File: config.mk
export PLATFORM = ihp-sg13g2
export DESIGN_NAME = load_align_unit
export DESIGN_NICKNAME = d
export VERILOG_FILES = /design/src/rtl/load_align_unit.sv
export SDC_FILE = /design/constraint.sdc
export NUM_CORES = 1
export LEC_CHECK = 0
export BUFFER_PORTS_ARGS = -buffer_cell sg13g2_buf_1
export CAP_MARGIN = 20
export CORE_MARGIN = 20
export CORE_UTILIZATION = 58
export DETAILED_ROUTE_END_ITERATION = 7
export GPL_TIMING_DRIVEN = 0
export PLACE_DENSITY = 0.83
export SYNTH_ARGS = -nofsm -noshare
export SYNTH_HDL_FRONTEND = slang
export SYNTH_SLANG_ARGS = --single-unit
File: constraint.sdc
create_clock -name clk -period 1.7 [get_ports clk]
set_clock_uncertainty 0.2 [all_clocks]
set_input_delay 0.085 -clock clk [delete_from_list [all_inputs] [get_ports clk]]
set_output_delay 0.085 -clock clk [all_outputs]
set_load 0.1 [all_outputs]
File: src/rtl/load_align_unit.sv
// rtl/load_align_unit.sv - load-data formatter: beat collection, byte alignment, sign/zero extension
//
// Sits between the memory data register path and register writeback. A load
// request names a byte offset, a size and a signedness; the unit collects one
// aligned beat (or two when the field crosses a beat boundary), extracts the
// addressed bytes, aligns them to bit 0 and extends them to DATA_W.
//
// Ports:
//   clk, reset_n                     clock (rising edge), asynchronous active-low reset
//   req_valid/req_ready              load request handshake
//   req_addr_lo/req_size/req_signed  byte offset, size code, sign-extend select
//   mem_valid/mem_ready/mem_data     aligned memory beat handshake (little-endian)
//   out_valid/out_ready              result handshake
//   out_data/out_err                 aligned result; err = misaligned load rejected
//   busy                             unit is not idle

module load_align_unit #(
    parameter int DATA_W           = 32,
    parameter bit ALLOW_MISALIGNED = 1'b1,
    localparam int NB              = DATA_W / 8,
    localparam int OFF_W           = $clog2(NB)
) (
    input  logic              clk,
    input  logic              reset_n,
    input  logic              req_valid,
    output logic              req_ready,
    input  logic [OFF_W-1:0]  req_addr_lo,
    input  logic [1:0]        req_size,
    input  logic              req_signed,
    input  logic              mem_valid,
    output logic              mem_ready,
    input  logic [DATA_W-1:0] mem_data,
    output logic              out_valid,
    input  logic              out_ready,
    output logic [DATA_W-1:0] out_data,
    output logic              out_err,
    output logic              busy
);

    localparam logic [1:0] S_IDLE  = 2'd0;
    localparam logic [1:0] S_BEAT0 = 2'd1;
    localparam logic [1:0] S_BEAT1 = 2'd2;
    localparam logic [1:0] S_HOLD  = 2'd3;

    localparam logic [1:0] SZ_FULL = 2'b00;
    localparam logic [1:0] SZ_HALF = 2'b01;
    localparam logic [1:0] SZ_BYTE = 2'b10;
    localparam logic [1:0] SZ_WORD = 2'b11;

    // Byte count of a size code. Fits OFF_W+1 bits because NB = 2**OFF_W.
    function automatic logic [OFF_W:0] size_bytes(input logic [1:0] sz);
        logic [OFF_W:0] nb;
        case (sz)
            SZ_BYTE: nb = (OFF_W+1)'(1);
            SZ_HALF: nb = (OFF_W+1)'(2);
            SZ_WORD: nb = (OFF_W+1)'(4);
            default: nb = (OFF_W+1)'(NB);
        endcase
        return nb;
    endfunction

    // Pull the addressed field out of {hi, lo}, align it to bit 0 and extend.
    // Full-width loads have nothing above the field, so signedness is moot.
    function automatic logic [DATA_W-1:0] extract(
        input logic [DATA_W-1:0] hi,
        input logic [DATA_W-1:0] lo,
        input logic [OFF_W-1:0]  off,
        input logic [1:0]        sz,
        input logic              sgn
    );
        logic [2*DATA_W-1:0] cat;
        logic [DATA_W-1:0]   field;
        logic [DATA_W-1:0]   res;
        logic [OFF_W:0]      nb;
        logic                fill;
        cat   = {hi, lo} >> {off, 3'b000};
        field = cat[DATA_W-1:0];
        nb    = size_bytes(sz);
        case (sz)
            SZ_BYTE: fill = sgn & field[7];
            SZ_HALF: fill = sgn & field[15];
            SZ_WORD: fill = sgn & field[31];
            default: fill = 1'b0;
        endcase
        res = '0;
        for (int i = 0; i < NB; i++) begin
            res[8*i +: 8] = (i < int'(nb)) ? field[8*i +: 8] : {8{fill}};
        end
        return res;
    endfunction

    logic [1:0]        state_q,    state_d;
    logic [OFF_W-1:0]  addr_q,     addr_d;
    logic [1:0]        size_q,     size_d;
    logic              signed_q,   signed_d;
    logic              cross_q,    cross_d;
    logic [DATA_W-1:0] buf0_q,     buf0_d;
    logic [DATA_W-1:0] out_data_q, out_data_d;
    logic              out_err_q,  out_err_d;

    // End offset of the incoming request; past NB means the field spills into
    // the next beat. One spare bit keeps addr + nbytes from wrapping.
    logic [OFF_W+1:0] req_end;
    logic             req_cross;

    assign req_end   = (OFF_W+2)'(req_addr_lo) + (OFF_W+2)'(size_bytes(req_size));
    assign req_cross = (req_end > (OFF_W+2)'(NB));

    always_comb begin
        state_d    = state_q;
        addr_d     = addr_q;
        size_d     = size_q;
        signed_d   = signed_q;
        cross_d    = cross_q;
        buf0_d     = buf0_q;
        out_data_d = out_data_q;
        out_err_d  = out_err_q;

        case (state_q)
            S_IDLE: begin
                if (req_valid) begin
                    addr_d   = req_addr_lo;
                    size_d   = req_size;
                    signed_d = req_signed;
                    if (req_cross && !ALLOW_MISALIGNED) begin
                        // Rejected without touching memory.
                        out_err_d  = 1'b1;
                        out_data_d = '0;
                        cross_d    = 1'b0;
                        state_d    = S_HOLD;
                    end else begin
                        cross_d = req_cross;
                        state_d = S_BEAT0;
                    end
                end
            end

            S_BEAT0: begin
                if (mem_valid) begin
                    buf0_d = mem_data;
                    if (cross_q) begin
                        state_d = S_BEAT1;
                    end else begin
                        out_data_d = extract('0, mem_data, addr_q, size_q, signed_q);
                        out_err_d  = 1'b0;
                        state_d    = S_HOLD;
                    end
                end
            end

            S_BEAT1: begin
                if (mem_valid) begin
                    out_data_d = extract(mem_data, buf0_q, addr_q, size_q, signed_q);
                    out_err_d  = 1'b0;
                    state_d    = S_HOLD;
                end
            end

            default: begin
                // HOLD: result stays put until consumed; out_data keeps its
                // value afterwards, only the error qualifier is dropped.
                if (out_ready) begin
                    out_err_d = 1'b0;
                    state_d   = S_IDLE;
                end
            end
        endcase
    end

    always_ff @(posedge clk or negedge reset_n) begin
        if (!reset_n) begin
            state_q    <= S_IDLE;
            addr_q     <= '0;
            size_q     <= '0;
            signed_q   <= 1'b0;
            cross_q    <= 1'b0;
            buf0_q     <= '0;
            out_data_q <= '0;
            out_err_q  <= 1'b0;
        end else begin
            state_q    <= state_d;
            addr_q     <= addr_d;
            size_q     <= size_d;
            signed_q   <= signed_d;
            cross_q    <= cross_d;
            buf0_q     <= buf0_d;
            out_data_q <= out_data_d;
            out_err_q  <= out_err_d;
        end
    end

    assign req_ready = (state_q == S_IDLE);
    assign mem_ready = (state_q == S_BEAT0) || (state_q == S_BEAT1);
    assign out_valid = (state_q == S_HOLD);
    assign busy      = (state_q != S_IDLE);
    assign out_data  = out_data_q;
    assign out_err   = out_err_q;

endmodule

# == Word-level counts from Yosys, hierarchy flattened ==
# Index checks and enable logic that the tools add are counted.
# totals
register_bits,73
in_bits,42
output_inout_bits,37
elab_cells,82
# op_classes
add_sub_neg,1
n_lt_le_gt_ge,9
n_eq_ne,12
shift,2
n_mux,32
bitwise,7
reduce_logical,11
# ops
op,n
$mux W32,3
$mux W8,8
$pmux W32 S2,1
$shr A64 B5 Y32,1
$shr A32 B5 Y32,1
$mux W3,5
$lt A1 B3 Y1 const A,4
$lt A2 B3 Y1 const A,4
$pmux W3 S2,2
$eq A2 B2 Y1 const B,5
$pmux W1 S3,3
$mux W2,4
$ne A2 B2 Y1 const B,4
$reduce_and A4 Y1,2
$and A1 B1 Y1,6
$eq A2 B1 Y1 const B,3
$pmux W2 S3,1
$mux W1,5
$reduce_and A5 Y1,1
$add A2 B3 Y4,1
$gt A4 B3 Y1 const B,1
$reduce_and A2 Y1,2
$reduce_bool A2 Y1,2
$reduce_bool A4 Y1,1
other kinds (4),4

# == Longest topological paths before layout ==
# Gate-level depths: netlist of run 1.
# depth
word_depth,10
ltp_mapped,8
mapped_depth_nobuf,5

# == Least setup slack after synthesis of run 1 ==
# OpenSTA, ideal clock, no wires.
# synth_path
path_type,reg2reg
from,register state_q[1]
to,register addr_q[0]
setup_ps,119
arrival_ps,1512
t_required_ps,1381
path_slack_ps,-131
path_stages_with_launch,5
path_buffers,1
period_less_slack_ps,1831
cell_sequence,dfrbpq_1 > buf_8 > nor2_1 > nand2_1 > mux2_1
# synth_via
elab_chain_len,2
# synth_rtl
item,line,text
from (decl),92,"logic [1:0] state_q, state_d;"
from (signal assigned),181,state_q <= state_d;
$logic_not A2 Y1,--,
net req_ready,26,"output logic req_ready,"
$reduce_and A2 Y1 (no line),--,
to (signal assigned),182,addr_q <= addr_d;
to (decl),93,"logic [OFF_W-1:0] addr_q, addr_d;"
# The timed path passes the listed nets, and every way through them passes these cells.
# A chain may end at the register's enable or synchronous reset.

# == Final worst setup path of run 1 ==
# layout_path
from,register state_q[1]
to,"register out_data_q[30], in the netlist out_data[30]"
# layout_via
elab_chain_len,3
elab_cells_between_ends,8
cone_classes,eq/ne (5); mux (1); reduce/logical (2)
# layout_rtl
item,line,text
$eq A2 B1 Y1 or $eq A2 B2 Y1 (tied branches),119,case (state_q)
$ne A2 B2 Y1 (no line) or $reduce_bool A2 Y1 (tied branches),--,
$reduce_and A4 Y1 (no line),--,
to (signal assigned),187,out_data_q <= out_data_d;
to (decl),98,"logic [DATA_W-1:0] out_data_q, out_data_d;"
# Parallel ways exist; a longest one is shown, timed or not.

==> metrics.md, run 1 <==
| Metric | Value |
|---|---|
| CTS tree | `done` |
| Hold Crit Class | `reg2reg` |
| Max stage delay cell, worst path | `dfrbpq_1` |
| Crit end category | `register` |
| Comb pwr share | `54.3%` |
| Area post-placement | `8802 µm²` |
| Critical Path Start Type | `register` |
| CP bufs+invs | `5` |
| Ys Warns | `1` |
| Clock Tree Root | `buf_4` |
| Crit path time final | `1.666 ns` |
| DRC viols | `0` |
| Die Ht | `157.4 µm` |
| Switching pwr | `4440 µW` |
| DRT iter0 DRCs | `367` |
| CP max stage delay | `0.19 ns` |
| Port Buf Inserts | `76` |
| Leak pwr | `0.2902 µW` |
| Synth unique cells | `32` |
| I/O Pins | `79` |
| First-pass GRT wire length | `31.74 mm` |
| WL final | `21.30 mm` |
| Seq/Total Area, Yosys | `44.14%` |
| Pins over their fanout limit | `1` |
| Metal4 routed WL | `2.628 mm` |
| Fin. Hold Viols | `0` |
| Cell count after placement | `518` |
| Vias in the first global route | `4279` |
| RSZ-0062 raised after global routing | `false` |
| Primary FF master, synth | `dfrbpq_1` |
| Syn nets | `449` |
| Top Family by Delay on Critical Path | `buffers and inverters` |
| Pwr Density | `1087 nW/µm²` |
| Via density | `7.133` |
| Failing checks | `fanout limit` |
| CTS sink count | `72` |
| CTS max path bufs | `2` |
| Fin crit share | `98.02%` |
| Overflow after GRT | `0` |
| Area delta synth->final | `26.74%` |
| Flop pwr share | `34.7%` |
| Initial Util | `60.18%` |
| Netlist Area Pre-Place | `7992 µm²` |
| Required time of the critical path | `1.71 ns` |
| Finished Layout Cells | `595` |
| Slew headroom | `82.07%` |
| Num tapcells | `0` |
| Outcome | `complete, but fails checks` |
| NumNets Final | `631` |
| Syn Inst Count | `407` |
| Ant. Diodes | `0` |
| Crit path kind | `reg2reg` |
| Clock Power Share | `11.0%` |
| Wire per inst | `35.80 µm` |
| Post-detail-place hpwl | `15.26 mm` |
| Final setup fails | `0` |
| P_int | `6569 µW` |
| Clock transition at the registers of the reported paths | `0.04 ns` |
| Slew Limit Fails | `0` |
| Avg Cell Area, Syn | `19.64 µm²` |
| CORE AREA | `13280 µm²` |
| Detail Route Antenna Nets | `0` |
| Pin count of the biggest net entering global routing | `17` |
| DR pass1 iterations | `5` |
| Maximum VDD drop | `11.29 mV` |
| Worst-path cell chain | `buf_8 > nor2b_2 > buf_8 > buf_4 > and2_1 > o21ai_1 > a21oi_2 > buf_2 > buf_2 > a221oi_1` |
| Max-cap violations | `0` |
| DR WL Metal3 | `9.015 mm` |
| Sw frac | `40.33%` |
| Routed via count | `4244` |
| Seq cells post-synth | `72` |
| Share of cells above drive strength 1 | `13.28%` |
| Max FO, Critical Path | `8` |
| Fillers | `511` |
| CP Data Arrival Time | `1.67 ns` |
| F_max | `0.6001 GHz` |
| Final setup TNS | `0 ns` |
| RD Place Congestion | `0.5239` |
| Clock latency on the worst-skew pair | `0.34 ns` |
| Die area | `24770 µm²` |
| H-tree depth | `4` |
| Global-route usage over all layers | `11.96%` |
| Cts bufs inserted | `17` |
| Initial antenna violation count | `0` |
| Length of routed wiring on Metal2 | `9.502 mm` |
| Tightest Pin Transition | `0.4495 ns` |
| FP Rows | `30` |
| Die W | `157.4 µm` |
| Post-route cell area | `10130 µm²` |
cell usage in the layout (no fill, tap or decap), types with 2 or more instances in the layout:
cell type and n:
nand4_1 4, dfrbpq_1 71, nand2_1 41, buf_8 22, nor2b_2 2, nand2_2 8, a221oi_1 24, mux4_1 9
buf_1 108, nor2_1 18, nand3_1 7, and2_1 5, buf_4 13, nor2_2 4, mux2_1 114, dlygate4sd3_1 45
buf_2 26, inv_1 20, o21ai_1 7, nor2b_1 6, nand2b_1 3, a22oi_1 17, a21oi_1 10
state kept, by name, summed over array words and instances, names as in the netlist:
signal and flops:
out_data 32, cross_q 1, buf0_q 32, signed_q 1, addr_q 2, size_q 2, state_q 2
cell type report:
class	instances	area, µm²	share of cell area, %
Clock buffer	17	391.9	3.869
Buffer	35	402.8	3.976
Sequential cell	72	3529	34.84
Clock inverter	8	43.55	0.4299
Timing Repair Buffer	163	1682	16.60
Inverter	13	72.58	0.7165
Tie cell	1	7.258	0.07165
Multi-Input combinational cell	286	4001	39.49
cells by family after synthesis:
kind of cell / after synthesis / share of synthesized area (%)
mux: 123 / 30.17
xor+xnor: 1 / 0.1816
other cells: 1 / 0.09081
flops: 72 / 44.14
buf+inv: 48 / 5.857
simple gates: 103 / 10.78
compound gates: 59 / 8.778
per-stage QoR:
step / util, % / total power [µW] / setup WS [ns] / hold slack [ns]
3_3_place_gp: 64.36 / 9106 / -0.5228 / 0.07848
3_5_place_dp: 66.27 / 9398 / -0.3885 / 0.07861
4_1_cts: 75.82 / 10850 / 0.0004922 / 0.1033
5_1_grt: 76.27 / 11430 / 0.0006978 / 0.1120
6_report: 76.27 / 11010 / 0.03371 / 0.1077
2_1_floorplan: - / 8094 / 0.2865 / -0.01799
Yosys cell counts, drive strengths merged, types with 3 or more instances:
library cell  instances  share of area, %
a22oi                17               2.3
nand4                 4              0.54
nand3                 7              0.79
a21oi                11               1.3
nor2                 22               2.0
nor2b                 8               1.0
inv                  13              0.91
and2                  6              0.70
a221oi               24               4.4
nand2b                3              0.34
mux2                114                26
nand2                49               4.8
mux4                  9               4.3
buf                  34               4.8
o21ai                 7              0.79
dfrbpq               72                44
worst paths after layout:
path,from,end,slack [ns],cells past startpoint
worst min register to register,out_data[12],out_data[12],0.11,2
worst max register to register,state_q[1],out_data[30],0.03,10
worst max-delay path,state_q[1],out_data[30],0.03,10
max in group asynchronous,reset_n,out_data[27],0.39,5
worst min-delay path,out_data[12],out_data[12],0.11,2
min in group asynchronous,reset_n,out_data[9],0.29,3
power groups by stage:
| stage | Sequential (µW) | Clock (µW) | Combinational, µW |
|---|---|---|---|
| 6_report | 3820 | 1210 | 5980 |
| 2_1_floorplan | 5030 | 0 | 3070 |
| 3_3_place_gp | 3810 | 0 | 5300 |
| 3_5_place_dp | 3830 | 0 | 5570 |
| 5_1_grt | 3880 | 1280 | 6270 |
| 4_1_cts | 3810 | 1220 | 5830 |
worst min-delay path: stages, from the launching register on:
cell and delay, ns:
dfrbpq_1 0.18, inv_1 0.03, a221oi_1 0.06
what timing repair did:
action,in CTS,in global routing
hold endpoints to repair,68,0
setup buffers,7,0
cloned,0,0
setup endpoints to repair,31,33
hold buffers,45,0
pin swaps,3,2
gates resized for setup,15,18
layer usage:
metal	GRT usage (%)	part of all wire [%]	vias to the layer above
Metal4	1.649	12	18
Metal5	0	0.72	-
Metal3	17.82	42	341
Metal2	30.01	45	1969
Metal1	-	-	1916
Note: power is estimated with default switching activity, not from simulation.
==> run 2, diff against run 1 <==
CORE_UTILIZATION = 55   (was 58)
CTS_BUF_LIST = sg13g2_buf_16   (was unset)
PLACE_DENSITY = 0.79   (was 0.83)
SKIP_CTS_REPAIR_TIMING = 1   (was unset)
==> metrics.md, run 2 (synthesized netlist as in run 1, its figures left out) <==
| Metric | Value |
|---|---|
| P_int | `7284 µW (+11%)` |
| Ant. Diodes | `0 (unchanged)` |
| Clock transition at the registers of the reported paths | `0.02 ns (-0.02 ns)` |
| Multi-input logic area | `4001 µm² (unchanged)` |
| Cell mode on critical path | `buf_2` |
| Vias in the first global route | `4007 (-6.4%)` |
| Hold Worst Slack | `0.06718 ns (-0.04053 ns)` |
| Flop pwr share | `32.5% (-2.2 points)` |
| RSZ-0062 raised after global routing | `true` |
| Leak pwr | `0.3255 µW (+12%)` |
| I/O Pins | `79 (unchanged)` |
| Sw frac | `38.36% (-2.0 points)` |
| FF+latch area | `3529 µm² (unchanged)` |
| Most common cell after layout, fill and taps aside | `buf_1` |
| Overflow after GRT | `0 (unchanged)` |
| Cell count after placement | `517 (-0.19%)` |
| Cts bufs inserted | `17 (unchanged)` |
| Maximum VDD drop | `24.56 mV (+120%)` |
| CTS tree | `done` |
| Initial Util | `56.84% (-3.3 points)` |
| Crit path kind | `reg2reg` |
| CTS max path bufs | `2 (unchanged)` |
| Area delta synth->final | `31.06%` |
| Finished Layout Cells | `595 (unchanged)` |
| Clock Power Share | `17.3% (+6.3 points)` |
| Clock Tree Root | `buf_16` |
| Die W | `160.5 µm (+2.0%)` |
| Pwr Total | `11820 µW (+7.3%)` |
| Fin. Hold Viols | `0 (unchanged)` |
| Worst-path cell chain | `buf_4 > nand3b_1 > buf_2 > or2_1 > buf_2 > buf_2 > nor2_2 > buf_8 > buf_4 > a221oi_1` |
| H-tree depth | `4 (unchanged)` |
| Top Family by Delay on Critical Path | `buffers and inverters` |
| Die area | `25770 µm² (+4.0%)` |
| Post-route cell area | `10470 µm² (+3.4%)` |
| Detail Route Antenna Nets | `0 (unchanged)` |
| Area post-placement | `8794 µm² (about the same)` |
| Slew Limit Fails | `0 (unchanged)` |
| F_max | `0.6018 GHz (+0.28%)` |
| Wire per inst | `35.57 µm (-0.64%)` |
| Initial antenna violation count | `0 (unchanged)` |
| Post-detail-place hpwl | `15.17 mm (-0.59%)` |
| CTS sink count | `72 (unchanged)` |
| Crit path time final | `1.662 ns (-0.004671 ns)` |
| Share of cells above drive strength 1 | `12.27% (-1.0 points)` |
| RD Place Congestion | `0.5203 (-0.69%)` |
| Max FO, Critical Path | `8 (unchanged)` |
| Critical Path Start Type | `register` |
| DR WL Metal3 | `9.389 mm (+4.1%)` |
| FP Rows | `31 (+3.3%)` |
| Die Ht | `160.5 µm (+2.0%)` |
| Pwr Density | `1128 nW/µm² (+3.8%)` |
| Max-cap violations | `0 (unchanged)` |
| Length of routed wiring on Metal2 | `9.848 mm (+3.6%)` |
| CORE AREA | `14060 µm² (+5.9%)` |
| Global-route usage over all layers | `10.89% (-1.1 points)` |
| Routed via count | `4118 (-3.0%)` |
| Pins over their fanout limit | `1 (unchanged)` |
| CP bufs+invs | `6 (+1)` |
| Via density | `6.921 (-3.0%)` |
| Final setup fails | `0 (unchanged)` |
| Final setup TNS | `0 ns (unchanged)` |
| Tightest Pin Transition | `0.4352 ns (-0.01427 ns)` |
| Max stage delay cell, worst path | `dfrbpq_1` |
| Switching pwr | `4534 µW (+2.1%)` |
| Crit end category | `register` |
| NumNets Final | `631 (unchanged)` |
| Clock latency on the worst-skew pair | `0.21 ns (-0.13 ns)` |
| Metal4 routed WL | `1.876 mm (-29%)` |
| CP max stage delay | `0.17 ns (-0.02 ns)` |
| Pin count of the biggest net entering global routing | `17 (unchanged)` |
| DRC viols | `0 (unchanged)` |
| First-pass GRT wire length | `30.58 mm (-3.7%)` |
| Port Buf Inserts | `76 (unchanged)` |
| Required time of the critical path | `1.58 ns (-0.13 ns)` |
| DR pass1 iterations | `4 (-1)` |
| WL final | `21.16 mm (-0.64%)` |
| Slew headroom | `82.64% (+0.57 points)` |
| Fillers | `553 (+8.2%)` |
| Failing checks | `fanout limit` |
| Comb pwr share | `50.2% (-4.1 points)` |
| DRT iter0 DRCs | `390 (+6.3%)` |
| Hold Crit Class | `in2async` |
| Num tapcells | `0 (unchanged)` |
| Fin crit share | `97.74% (-0.27 points)` |
| Outcome | `complete, but fails checks` |
| CP Data Arrival Time | `1.54 ns (-0.13 ns)` |
| Most frequent cells in the layout | `buf_1 (119), mux2_1 (114), dfrbpq_1 (71), nand2_1 (41), dlygate4sd3_1 (40)` |
-- run 2: path summary, 6_finish.rpt --
kind | end | startpoint | slack, ns | depth (start not counted)
setup / recovery | out_data[20] | state_q[0] | 0.04 | 10
hold / removal | out_data[6] | reset_n | 0.07 | 2
setup reg to reg | out_data[20] | state_q[0] | 0.04 | 10
hold reg to reg | out_data[13] | out_data[13] | 0.10 | 2
max in group asynchronous | state_q[0] | reset_n | 0.61 | 4
min in group clk | out_data[24] | mem_valid | 0.10 | 5
-- run 2: area by class of cell --
| cell class | instances | area share (%) |
|---|---|---|
| clock buffers | 17 | 7.362 |
| flip-flops and latches | 72 | 33.69 |
| repair buffers | 163 | 15.80 |
| inverters | 13 | 0.6929 |
| tie cells | 1 | 0.06929 |
| clock inverters | 8 | 0.4157 |
| plain buffers | 35 | 3.776 |
| multi-input cells | 286 | 38.20 |
-- run 2: metrics by stage --
stage          util, %  worst slack, ns
4_1_cts          68.34          -0.4539
3_5_place_dp     62.54          -0.4154
2_1_floorplan        -           0.2865
3_3_place_gp     60.79          -0.5459
5_1_grt          74.49         -0.01821
6_report         74.49          0.03838
-- run 2: power by group through the flow --
stage / registers, µW / clock network [µW] / logic (µW)
after floorplan: 5030 / 0 / 3070
after global placement: 3830 / 0 / 5300
after detailed placement: 3850 / 0 / 5550
after CTS: 3830 / 2060 / 5630
after global routing: 3910 / 2120 / 6220
final: 3840 / 2050 / 5940
-- run 2: metal layers --
layer | track usage (%) | vias to the layer above | share of wire [%]
Metal1 | - | 1919 | -
Metal2 | 26.42 | 1924 | 47
Metal3 | 17.44 | 267 | 44
Metal4 | 0.8439 | 8 | 8.9
Metal5 | 0 | - | 0.23
==> run 3, diff against run 2 <==
RECOVER_POWER = 100   (was unset)
==> metrics.md, run 3 (synthesized netlist as in run 1, its figures left out) <==
| Metric | Value |
|---|---|
| Final setup TNS | `0 ns (unchanged)` |
| Fin. Hold Viols | `0 (unchanged)` |
| Die area | `25770 µm² (unchanged)` |
| Slew Limit Fails | `0 (unchanged)` |
| Area delta synth->final | `30.97% (about the same)` |
| FP Rows | `31 (unchanged)` |
| CTS tree | `done` |
| Ant. Diodes | `0 (unchanged)` |
| Failing checks | `fanout limit` |
| Maximum VDD drop | `24.52 mV (-0.15%)` |
| Clock transition at the registers of the reported paths | `0.02 ns (about the same)` |
| Max FO, Critical Path | `8 (unchanged)` |
| Max-cap violations | `0 (unchanged)` |
| Port Buf Inserts | `76 (unchanged)` |
| Clock Tree Root | `buf_16` |
| DR pass1 iterations | `4 (unchanged)` |
| Initial Util | `56.84% (unchanged)` |
| Clock latency on the worst-skew pair | `0.21 ns (about the same)` |
| Fillers | `555 (+0.36%)` |
| CTS sink count | `72 (unchanged)` |
| CP max stage delay | `0.17 ns (about the same)` |
| Post-detail-place hpwl | `15.17 mm (unchanged)` |
| Wire per inst | `35.73 µm (+0.45%)` |
| NumNets Final | `631 (unchanged)` |
| Hold Crit Class | `in2async` |
| Cell count after placement | `517 (unchanged)` |
| Detail Route Antenna Nets | `0 (unchanged)` |
| Critical Path Start Type | `register` |
| Pin count of the biggest net entering global routing | `17 (unchanged)` |
| Share of cells above drive strength 1 | `11.76% (-0.50 points)` |
| RSZ-0062 raised after global routing | `true` |
| Finished Layout Cells | `595 (unchanged)` |
| Final Worst Setup Slack | `0.04785 ns (+0.009467 ns)` |
| Tightest Pin Transition | `0.4352 ns (+0.000002384 ns)` |
| CP Data Arrival Time | `1.53 ns (about the same)` |
| Via density | `6.901 (-0.29%)` |
| F_max | `0.6053 GHz (+0.57%)` |
| Most common cell after layout, fill and taps aside | `buf_1` |
| WL final | `21.26 mm (+0.45%)` |
| H-tree depth | `4 (unchanged)` |
| Pwr Density | `1130 nW/µm² (+0.13%)` |
| Vias in the first global route | `4007 (unchanged)` |
| Hold Worst Slack | `0.06836 ns (+0.001182 ns)` |
| Routed via count | `4106 (-0.29%)` |
| RD Place Congestion | `0.5203 (unchanged)` |
| DRT iter0 DRCs | `361 (-7.4%)` |
| Crit path time final | `1.652 ns (-0.009467 ns)` |
| Die Ht | `160.5 µm (unchanged)` |
| Cts bufs inserted | `17 (unchanged)` |
| Pins over their fanout limit | `1 (unchanged)` |
| Fin crit share | `97.19% (-0.56 points)` |
| Die W | `160.5 µm (unchanged)` |
| Final setup fails | `0 (unchanged)` |
| Crit end category | `register` |
| Crit path kind | `reg2reg` |
| Most frequent cells in the layout | `buf_1 (120), mux2_1 (114), dfrbpq_1 (71), nand2_1 (41), dlygate4sd3_1 (40)` |
| DRC viols | `0 (unchanged)` |
| Worst-path cell chain | `buf_4 > nand3b_1 > buf_2 > or2_1 > buf_2 > buf_2 > nor2_2 > buf_8 > buf_4 > a221oi_1` |
| Initial antenna violation count | `0 (unchanged)` |
| CTS max path bufs | `2 (unchanged)` |
| Leak pwr | `0.3253 µW (about the same)` |
| Num tapcells | `0 (unchanged)` |
| CORE AREA | `14060 µm² (unchanged)` |
| Post-place setup slack | `-0.4154 ns (unchanged)` |
| Global-route usage over all layers | `10.89% (unchanged)` |
| First-pass GRT wire length | `30.58 mm (unchanged)` |
| Max stage delay cell, worst path | `dfrbpq_1` |
| Cell mode on critical path | `buf_2` |
| Worst reg2reg path depth | `10 (unchanged)` |
| I/O Pins | `79 (unchanged)` |
| Required time of the critical path | `1.58 ns (about the same)` |
| Outcome | `complete, but fails checks` |
| Slew headroom | `82.64% (about the same)` |
| Overflow after GRT | `0 (unchanged)` |
[run 3: metrics by stage]
step	utilization (%)	area [µm²]	total power, µW
2_1_floorplan	-	7996	8094
3_3_place_gp	60.79	8548	9131
3_5_place_dp	62.54	8794	9401
4_1_cts	68.34	9609	11530
5_1_grt	74.44	10470	12230
6_report	74.44	10470	11820
[run 3: cell type report]
type	count	area, µm²	share of cell area (%)
clock inverter	8	43.55	0.4160
tie	1	7.258	0.06934
buffer	35	393.7	3.761
inverter	13	70.76	0.6760
sequential	72	3529	33.71
multi-input combinational	286	3997	38.19
timing repair buffer	163	1655	15.81
clock buffer	17	771.1	7.367
[run 3: per-layer routing]
layer / vias to the layer above / track usage [%] / wire length (µm)
Metal1: 1918 / - / -
Metal3: 272 / 17.44 / 9474
Metal5: - / 0 / 23
Metal4: 4 / 0.8439 / 1869
Metal2: 1912 / 26.42 / 9893
[run 3: final timing paths]
kind	from	slack, ns	to
max	state_q[0]	0.05	out_data[20]
min	reset_n	0.07	out_data[6]
max reg2reg	state_q[0]	0.05	out_data[20]
min reg2reg	out_data[8]	0.10	out_data[8]
max in group asynchronous	reset_n	0.61	state_q[0]
min in group clk	mem_valid	0.09	out_data[24]
[run 3: worst max-delay path, delay by kind of cell (launching register included)]
| kind | cells | cell delay [ns] |
|---|---|---|
| flip-flops | 1 | 0.17 |
| buffers and inverters | 6 | 0.70 |
| AND/OR/NAND/NOR | 3 | 0.34 |
| AO/OA/AOI/OAI | 1 | 0.10 |
[run 3: power breakdown]
group,internal [µW],switching [µW]
logic,2330,3610
clock network,1450,597
registers,3500,341
total,7280,4540
